**src/rtl/core_pkg.sv**
```systemverilog
// Shared execute-stage types: RV32M operation encodings and multiply/divide unit FSM states.
package core_pkg;

    typedef enum logic [2:0] {
        MDU_MUL    = 3'd0,
        MDU_MULH   = 3'd1,
        MDU_MULHSU = 3'd2,
        MDU_MULHU  = 3'd3,
        MDU_DIV    = 3'd4,
        MDU_DIVU   = 3'd5,
        MDU_REM    = 3'd6,
        MDU_REMU   = 3'd7
    } mdu_op_t;

    typedef enum logic [2:0] {
        MDU_ST_IDLE     = 3'd0,
        MDU_ST_MUL      = 3'd1,
        MDU_ST_DIV_INIT = 3'd2,
        MDU_ST_DIV_ITER = 3'd3,
        MDU_ST_DIV_FIX  = 3'd4,
        MDU_ST_DONE     = 3'd5
    } mdu_state_t;

    function automatic int unsigned mdu_div_latency(int unsigned xlen, int unsigned div_bits);
        return xlen / div_bits + 2;
    endfunction

    localparam int unsigned MDU_DIV_LATENCY = mdu_div_latency(32, 1);

endpackage

```
**src/rtl/mdu_divider.sv**
```systemverilog
// Restoring shift-subtract divider on unsigned magnitudes, DIV_BITS quotient bits per cycle.
module mdu_divider #(
    parameter int unsigned XLEN     = 32,
    parameter int unsigned DIV_BITS = 1
) (
    input  logic            clk_i,
    input  logic            rst_n_i,
    input  logic            start_i,
    input  logic            abort_i,
    input  logic [XLEN-1:0] dividend_i,
    input  logic [XLEN-1:0] divisor_i,
    output logic            last_o,
    output logic [XLEN-1:0] quotient_o,
    output logic [XLEN-1:0] remainder_o
);

    localparam int unsigned ITERS = XLEN / DIV_BITS;
    localparam int unsigned CNT_W = $clog2(ITERS);

    logic [XLEN-1:0]  rem_q, rem_d, quo_q, quo_d, div_q, div_d;
    logic [CNT_W-1:0] cnt_q, cnt_d;
    logic             active_q, active_d;
    logic [XLEN-1:0]  rem_step, quo_step;
    logic [XLEN:0]    shifted, trial;

    // quo_q starts as the dividend and is shifted out MSB-first as quotient bits shift in
    always_comb begin
        rem_step = rem_q;
        quo_step = quo_q;
        shifted  = '0;
        trial    = '0;
        for (int i = 0; i < DIV_BITS; i++) begin
            shifted  = {rem_step, quo_step[XLEN-1]};
            trial    = shifted - {1'b0, div_q};
            quo_step = {quo_step[XLEN-2:0], ~trial[XLEN]};
            rem_step = trial[XLEN] ? shifted[XLEN-1:0] : trial[XLEN-1:0];
        end
    end

    always_comb begin
        rem_d    = rem_q;
        quo_d    = quo_q;
        div_d    = div_q;
        cnt_d    = cnt_q;
        active_d = active_q;
        if (abort_i) begin
            active_d = 1'b0;
        end else if (start_i) begin
            rem_d    = '0;
            quo_d    = dividend_i;
            div_d    = divisor_i;
            cnt_d    = CNT_W'(ITERS - 1);
            active_d = 1'b1;
        end else if (active_q) begin
            rem_d = rem_step;
            quo_d = quo_step;
            cnt_d = cnt_q - 1'b1;
            if (cnt_q == '0) begin
                active_d = 1'b0;
            end
        end
    end

    always_ff @(posedge clk_i or negedge rst_n_i) begin
        if (!rst_n_i) begin
            rem_q    <= '0;
            quo_q    <= '0;
            div_q    <= '0;
            cnt_q    <= '0;
            active_q <= 1'b0;
        end else begin
            rem_q    <= rem_d;
            quo_q    <= quo_d;
            div_q    <= div_d;
            cnt_q    <= cnt_d;
            active_q <= active_d;
        end
    end

    assign last_o      = active_q && (cnt_q == '0);
    assign quotient_o  = quo_q;
    assign remainder_o = rem_q;

endmodule

```
**src/rtl/ex_mdu.sv**
```systemverilog
// RV32M multi-cycle multiply/divide unit with valid/ready request and tagged result handshakes.
// Define MDU_DIV_EARLY_OUT_EN to finish divides with |a| < |b| in two cycles.
module ex_mdu
    import core_pkg::*;
#(
    parameter int unsigned XLEN       = 32,
    parameter int unsigned MUL_STAGES = 2,
    parameter int unsigned DIV_BITS   = 1,
    parameter int unsigned TAG_W      = 5
) (
    input  logic             clk_i,
    input  logic             rst_n_i,
    input  logic             in_valid_i,
    output logic             in_ready_o,
    input  logic [2:0]       op_i,
    input  logic [XLEN-1:0]  operand_a_i,
    input  logic [XLEN-1:0]  operand_b_i,
    input  logic [TAG_W-1:0] tag_i,
    input  logic             flush_i,
    output logic             out_valid_o,
    input  logic             out_ready_i,
    output logic [XLEN-1:0]  result_o,
    output logic [TAG_W-1:0] tag_o,
    output logic             busy_o
);

    mdu_state_t       state_q, state_d;
    mdu_op_t          op_q, op_d;
    logic [XLEN-1:0]  a_q, a_d, b_q, b_d, result_q, result_d;
    logic [TAG_W-1:0] tag_q, tag_d;
    logic [2:0]       mul_cnt_q, mul_cnt_d;
    logic             q_neg_q, q_neg_d, r_neg_q, r_neg_d, special_q, special_d;

    logic              signed_div, is_rem, a_neg, b_neg, div_by_zero, overflow, early_out;
    logic              special_case, div_start, div_last;
    logic [XLEN-1:0]   a_mag, b_mag, special_res, fix_res, div_quo, div_rem;
    logic              a_sx, b_sx;
    logic [2*XLEN-1:0] a_ext, b_ext, product;
    logic [XLEN-1:0]   mul_res;

    assign a_sx    = (op_q == MDU_MULH) || (op_q == MDU_MULHSU);
    assign b_sx    = (op_q == MDU_MULH);
    assign a_ext   = {{XLEN{a_sx & a_q[XLEN-1]}}, a_q};
    assign b_ext   = {{XLEN{b_sx & b_q[XLEN-1]}}, b_q};
    assign product = a_ext * b_ext;
    assign mul_res = (op_q == MDU_MUL) ? product[XLEN-1:0] : product[2*XLEN-1:XLEN];

    assign signed_div  = (op_q == MDU_DIV) || (op_q == MDU_REM);
    assign is_rem      = op_q[1];
    assign a_neg       = signed_div & a_q[XLEN-1];
    assign b_neg       = signed_div & b_q[XLEN-1];
    assign a_mag       = a_neg ? -a_q : a_q;
    assign b_mag       = b_neg ? -b_q : b_q;
    assign div_by_zero = (b_q == '0);
    assign overflow    = signed_div && (a_q == {1'b1, {(XLEN-1){1'b0}}}) && (b_q == '1);
`ifdef MDU_DIV_EARLY_OUT_EN
    assign early_out   = !div_by_zero && (a_mag < b_mag);
`else
    assign early_out   = 1'b0;
`endif
    assign special_case = div_by_zero || overflow || early_out;

    always_comb begin
        special_res = is_rem ? a_q : '0;
        if (div_by_zero) begin
            special_res = is_rem ? a_q : '1;
        end else if (overflow) begin
            special_res = is_rem ? '0 : a_q;
        end
    end

    assign fix_res = is_rem ? (r_neg_q ? -div_rem : div_rem)
                            : (q_neg_q ? -div_quo : div_quo);

    mdu_divider #(
        .XLEN     (XLEN),
        .DIV_BITS (DIV_BITS)
    ) u_divider (
        .clk_i       (clk_i),
        .rst_n_i     (rst_n_i),
        .start_i     (div_start),
        .abort_i     (flush_i),
        .dividend_i  (a_mag),
        .divisor_i   (b_mag),
        .last_o      (div_last),
        .quotient_o  (div_quo),
        .remainder_o (div_rem)
    );

    always_comb begin
        state_d   = state_q;
        op_d      = op_q;
        a_d       = a_q;
        b_d       = b_q;
        tag_d     = tag_q;
        result_d  = result_q;
        mul_cnt_d = mul_cnt_q;
        q_neg_d   = q_neg_q;
        r_neg_d   = r_neg_q;
        special_d = special_q;
        div_start = 1'b0;
        unique case (state_q)
            MDU_ST_IDLE: begin
                if (in_valid_i && !flush_i) begin
                    op_d      = mdu_op_t'(op_i);
                    a_d       = operand_a_i;
                    b_d       = operand_b_i;
                    tag_d     = tag_i;
                    mul_cnt_d = 3'(MUL_STAGES - 1);
                    state_d   = op_i[2] ? MDU_ST_DIV_INIT : MDU_ST_MUL;
                end
            end
            MDU_ST_MUL: begin
                if (mul_cnt_q == '0) begin
                    result_d = mul_res;
                    state_d  = MDU_ST_DONE;
                end else begin
                    mul_cnt_d = mul_cnt_q - 1'b1;
                end
            end
            MDU_ST_DIV_INIT: begin
                q_neg_d   = a_neg ^ b_neg;
                r_neg_d   = a_neg;
                special_d = special_case;
                // Special results are settled here; DIV_FIX just holds them for a two-cycle latency
                if (special_case) begin
                    result_d = special_res;
                    state_d  = MDU_ST_DIV_FIX;
                end else begin
                    div_start = !flush_i;
                    state_d   = MDU_ST_DIV_ITER;
                end
            end
            MDU_ST_DIV_ITER: begin
                if (div_last) begin
                    state_d = MDU_ST_DIV_FIX;
                end
            end
            MDU_ST_DIV_FIX: begin
                if (!special_q) begin
                    result_d = fix_res;
                end
                state_d = MDU_ST_DONE;
            end
            MDU_ST_DONE: begin
                if (out_ready_i) begin
                    state_d = MDU_ST_IDLE;
                end
            end
            default: state_d = MDU_ST_IDLE;
        endcase
        if (flush_i) begin
            state_d = MDU_ST_IDLE;
        end
    end

    always_ff @(posedge clk_i or negedge rst_n_i) begin
        if (!rst_n_i) begin
            state_q   <= MDU_ST_IDLE;
            op_q      <= MDU_MUL;
            a_q       <= '0;
            b_q       <= '0;
            tag_q     <= '0;
            result_q  <= '0;
            mul_cnt_q <= '0;
            q_neg_q   <= 1'b0;
            r_neg_q   <= 1'b0;
            special_q <= 1'b0;
        end else begin
            state_q   <= state_d;
            op_q      <= op_d;
            a_q       <= a_d;
            b_q       <= b_d;
            tag_q     <= tag_d;
            result_q  <= result_d;
            mul_cnt_q <= mul_cnt_d;
            q_neg_q   <= q_neg_d;
            r_neg_q   <= r_neg_d;
            special_q <= special_d;
        end
    end

    assign in_ready_o  = (state_q == MDU_ST_IDLE);
    assign busy_o      = (state_q != MDU_ST_IDLE);
    assign out_valid_o = (state_q == MDU_ST_DONE);
    assign result_o    = result_q;
    assign tag_o       = tag_q;

endmodule

```
**config.mk**
```make
export PLATFORM = ihp-sg13g2
export DESIGN_NAME = ex_mdu
export DESIGN_NICKNAME = d
export VERILOG_FILES = /design/src/rtl/core_pkg.sv /design/src/rtl/mdu_divider.sv /design/src/rtl/ex_mdu.sv
export SDC_FILE = /design/constraint.sdc
export NUM_CORES = 2
export LEC_CHECK = 0
export BUFFER_PORTS_ARGS = -buffer_cell sg13g2_buf_1
export CORE_MARGIN = 22
export CORE_UTILIZATION = 45
export DETAILED_ROUTE_END_ITERATION = 12
export GPL_ROUTABILITY_DRIVEN = 1
export GPL_TIMING_DRIVEN = 0
export PLACE_DENSITY = 0.62
export SLEW_MARGIN = 10
export SYNTH_ARGS = -nofsm -noshare
export SYNTH_HDL_FRONTEND = slang
export SYNTH_SLANG_ARGS = --single-unit
export TNS_END_PERCENT = 50
```
**constraint.sdc**
```tcl
create_clock -name clk_i -period 13.1 [get_ports clk_i]
set_clock_uncertainty 0.2 [all_clocks]
set_input_delay 3.93 -clock clk_i [delete_from_list [all_inputs] [get_ports clk_i]]
set_output_delay 3.93 -clock clk_i [all_outputs]
set_load 0.02 [all_outputs]
```
== After elaboration in Yosys (flattened, before gate mapping) ==
Index checks and enable logic that the tools add are counted.

* Output and inout bits: 40
* Word-level logic and storage cells: 112
* Flip-flop bits (word level): 215
* Bits of input ports: 77

* Reductions and logical operators: 23
* Equal/unequal tests: 20
* Mux-type cells: 39
* Bitwise gates (word level): 7
* Add/sub/neg operators: 7
* Multiply operators: 1

{| class="wikitable"
|+ Operators by type and width
! operator !! count
|-
| $mux W32 || 19
|-
| $neg A32 Y32 || 4
|-
| $pmux W32 S3 || 1
|-
| $eq A32 B32 Y1 const B || 2
|-
| $mul A33 B33 Y64 || 1
|-
| $sub A33 B32 Y33 || 1
|-
| $logic_not A32 Y1 || 1
|-
| $mux W3 || 8
|-
| $pmux W3 S6 || 1
|-
| $eq A3 B3 Y1 const B || 4
|-
| $mux W5 || 2
|-
| $eq A3 B2 Y1 const B || 3
|-
| $logic_not A3 Y1 || 3
|-
| $ne A2 B2 Y1 const B || 4
|-
| $reduce_and A4 Y1 || 2
|-
| $eq A3 B1 Y1 const B || 2
|-
| $mux W1 || 6
|-
| $ne A3 B3 Y1 const B || 2
|-
| $pmux W3 S2 || 1
|-
| $reduce_and A2 Y1 || 3
|-
| $reduce_bool A3 Y1 || 2
|-
| $logic_not A5 Y1 || 1
|-
| $sub A5 B1 Y5 const B || 1
|-
| $and A1 B1 Y1 || 4
|-
| 12 further kinds || 19
|}

== Longest topological paths before layout ==
* Depth after elaboration: 9
* Mapped depth: 47
* Gate-level depth less buffers: 31

== Cells and area by module ==
From an unflattened synthesis, not the netlist that was laid out.

* Cell total of the unflattened synthesis: 11,845
* Area total of the unflattened synthesis: 131,359.6 um^2

{| class="wikitable"
|+ By module, submodules not included
! module !! area each (um^2) !! instances !! seq. area each (um^2) !! cells an instance
|-
| ex_mdu || 116,558.9 || 1 || 5,535.7 || 10,863
|-
| mdu_divider || 14,800.6 || 1 || 4,996.9 || 982
|}

== Worst setup path before layout ==
Ideal clock, no wire load.

* Path type: input -> register
* From: input flush_i
* To: register b_q[29]
* Path slack: 7.861 ns
* Path buffers: 5
* Library setup time: 0.123 ns
* Data required time: 12.777 ns
* Stages on the path: 8
* Arrival: 4.916 ns
* Path through: buf_1 -> inv_1 -> buf_1 -> nand3_1 -> buf_1 -> buf_1 -> buf_1 -> mux2_1

* Cells in the longest elaborated chain, start to end: 3

{| class="wikitable"
|+ RTL lines
! element !! RTL line !! source
|-
| from (decl) || ex_mdu.sv:19 || <nowiki>input logic flush_i,</nowiki>
|-
| $logic_not A1 Y1 || ex_mdu.sv:104 || <nowiki>if (in_valid_i && !flush_i) begin</nowiki>
|-
| $logic_and A1 B1 Y1 || ex_mdu.sv:104 ||
|-
| $reduce_and A2 Y1 (no line) || -- ||
|-
| to (signal assigned) || ex_mdu.sv:162 || <nowiki>b_q <= '0;</nowiki>
|-
| to (signal assigned) || ex_mdu.sv:173 || <nowiki>b_q <= b_d;</nowiki>
|-
| to (decl) || ex_mdu.sv:29 || <nowiki>logic [XLEN-1:0] a_q, a_d, b_q, b_d, result_q, result_d;</nowiki>
|}

Every way passes these cells.
A chain may end at the register's enable or synchronous reset.

== Worst setup path in the final report ==
* From: register b_q[4]
* To: register result_q[16] (netlist: result_o[16])

* Cells in the longest elaborated chain, start to end: 6
* Elaborated cells on any way between the ends: 13

{| class="wikitable"
|+ RTL lines
! element !! RTL line !! source
|-
| branches (longest 6 deep; another with $mul A33 B33 Y64) || -- ||
|-
| to (signal assigned) || ex_mdu.sv:175 || <nowiki>result_q <= result_d;</nowiki>
|-
| to (decl) || ex_mdu.sv:29 ||
|}

Several ways; the timed one is not identified. The select of a mux whose other input is x is not followed.

==> qor.txt <==
Worst path slowest cell = o21ai_1
Root Buffer = buf_16
final core occ = 47.5%
WL Metal4 = 62.2 mm
Crit path max-delay family = buffers and inverters
Min-Delay Path Depth = 2
class of the worst hold path = register to register
Slew @ Worst Pin = 0.849 ns
DRT Metal2 WL = 180 mm
Detailed Place HPWL = 396 mm
Finished Layout Cells = 12.4k
Hold Startpoint = result_o[12]$_DFFE_PN0P_
drt pass-1 iters = 5
# setup viols final = 0
Total Routed Length = 453 mm
Worst R2R Start = b_q[4]$_DFFE_PN0P_
Initial Utilization = 45.2%
Final Cycle Share = 73.9%
Crit Path Category = register to register
R2R setup slack = 3.42 ns
DR WL/cell = 36.7 microns
CP Capture Type = register
Die Height = 575 microns
Reg area = 0.0105 sq mm
Area Growth Syn to Fin = 5.24%
final worst setup slack = 3.42 ns
Remaining Overflow, GRT = 0
register area share after synthesis = 8.31%
I/O Pins = 117
Max Cap Viol = 0
die width = 575 microns
Hold-fix buffers, CTS = 0
clock buffer depth = 3
Req. time, crit path = 13.04 ns
PortBufs = 115
Yosys top cell by area = xnor2_1
first-pass GRT wire length = 625 mm
TritonCTS clock tree = done
outcome = finished, violations left
crit path max fanout = 8
CP most frequent cell = buf_1
Core Rows = 140
Multi-input gate area = 0.101 sq mm
post-place setup slack = 3.73 ns
Worst Reg-to-Reg Cells = 41
DRT iter0 DRCs = 7,183
#FFs+latches synth = 215
vias per cell = 6.75
synth top area cells = xnor2_1, nand2_1, dfrbpq_1, o21ai_1, xor2_1
CORE AREA = 0.281 sq mm
Critical path buffers and inverters = 15
CP max stage delay = 0.52 ns
Num CTS Buffers = 32
post-placement cell count = 12.3k
Nets = 12.4k
Arr. time, crit path = 9.62 ns
RSZ-0062 raised after global routing = no
reg2reg end = result_o[16]$_DFFE_PN0P_
Final Critical Period = 9.68 ns
Post-CTS Setup Bufs = 0
pins over their fanout limit = 1
Reg clk slew, reported paths = 0.03 ns
syn_nets = 11.7k
fin. max-slew vios = 0
share of layout cells above drive strength 1 = 4.76%
Mean Syn Cell Area = 10.9 sq um
n_taps = 0
Remaining DRCs = 0
Netlist cell types = 37
initial antenna violation count = 2
post-CTS resize count = 0
CTS Sinks = 215
CTS H-tree depth = 2
WL Metal3 = 201 mm
synth warn = 1
vias in the first global route = 75.8k
Fillers = 18.0k
setup tns final = 0 ns
largest net degree at the start of global routing = 9
max_slew headroom = 66.1%
die area = 0.330 sq mm
max frequency = 0.103 GHz
post-synthesis instance total = 11.6k
Final Hold Violating Endpoints = 0
Routed Antenna Nets = 0
gpl congestion = 0.596
hold path endpoint = result_o[12]$_DFFE_PN0P_
failing checks = fanout limit
routed via count = 83.4k
Synth top area share = 20.7%
CP startpoint kind = register
GRT Resource Usage Total = 17.0%
latest clock arrival within the worst-skew pair = 0.29 ns
Netlist Area Pre-Place = 0.127 sq mm
[synthesized netlist by cell type]
cell      instances
dfrbpq_1        215
nor3_2            1
nor2b_1         182
a22oi_1         275
buf_1           905
or3_1            74
a21oi_1         807
or2_1           248
nand2_1        1835
nand3b_1         46
a21oi_2           4
nand2_2           4
buf_8           112
nor2_2            2
nor4_2            4
nand2b_1        238
nor2b_2           1
mux2_1          128
and3_1           66
inv_1           276
o21ai_1        1119
nor2_1          867
nor4_1           55
and2_1          332
buf_16            3
a221oi_1        119
or4_1            16
a21o_1          266
nor3_1          177
xnor2_1        1807
nand4_1         221
buf_4           154
and4_1           35
inv_2             1
nand3_1         162
buf_2           269
xor2_1          584
[metrics by stage]
stage | hold slack [ns] | cell area (sq um)
after floorplan | 0.0588 | 127000
after global placement | 0.0694 | 128000
after detailed placement | 0.0755 | 132000
after CTS | 0.0825 | 133000
after global routing | 0.0976 | 133000
final | 0.0798 | 133000
[cell families after synthesis]
family	synth area share [%]
compound gates	20.2
simple gates	30.0
mux	1.83
xor+xnor	27.4
flops	8.31
buf+inv	12.3
[cells in the final DEF (no fill, tap or decap), drive strengths merged, types with 16 or more instances in the layout]
cell type  count
dfrbpq       215
inv          278
xor2         584
nor2         869
nand3        162
nand2       1839
nor3         178
and3          66
or4           16
a21oi        811
and2         332
xnor2       1807
mux2         128
nand3b        46
o21ai       1119
nor4          59
nor2b        183
a221oi       119
nand2b       238
a21o         266
and4          35
or2          248
buf         2180
a22oi        275
or3           74
nand4        221
[layout make-up]
class | count | area share [%]
multi-input cells | 9675 | 75.5
plain buffers | 1443 | 10.5
flip-flops and latches | 215 | 7.90
repair buffers | 704 | 3.83
inverters | 277 | 1.13
clock buffers | 33 | 1.12
diodes | 5 | 0.0204
clock inverters | 1 | 0.00408
[worst max-delay path by stage]
| stage | startpoint | to | slack [ns] | depth (start not counted) |
|---|---|---|---|---|
| detailed placement | b_q[4]$_DFFE_PN0P_ | result_o[21]$_DFFE_PN0P_ | 3.73 | 42 |
| finish | b_q[4]$_DFFE_PN0P_ | result_o[16]$_DFFE_PN0P_ | 3.42 | 41 |
| global route | b_q[4]$_DFFE_PN0P_ | result_o[16]$_DFFE_PN0P_ | 3.14 | 41 |
| CTS | b_q[4]$_DFFE_PN0P_ | result_o[21]$_DFFE_PN0P_ | 3.70 | 42 |
| global placement | rst_n_i | a_q[24]$_DFFE_PN0P_ | 3.27 | 1 |
| floorplan | flush_i | b_q[29]$_DFFE_PN0P_ | 7.86 | 8 |
[sequential cells by signal, summed over array words and instances, names as in the netlist, 5 cells and up]
| signal | count |
|---|---|
| a_q | 32 |
| result_o | 32 |
| u_divider.quotient_o | 32 |
| b_q | 32 |
| u_divider.cnt_q | 5 |
| tag_o | 5 |
| u_divider.div_q | 32 |
| u_divider.remainder_o | 32 |
[worst register-to-register path: cells and delay by family (launching register included)]
kind                      cells  stage delay (ns)
and+or+nand+nor               8             1.63
buffers and inverters        15             3.07
AOI/OAI and AO/OA            10             2.34
DFF                           1             0.19
xor gates and xnor gates      8             2.13
[per-layer routing]
layer | global-route usage (%) | share of wire [%]
Metal5 | 1.04 | 2.3
Metal2 | 35.8 | 40
Metal3 | 27.7 | 44
Metal4 | 4.60 | 14
Power is not shown: default switching activity piles up to over one toggle a cycle in this logic, so the estimate is an artifact.
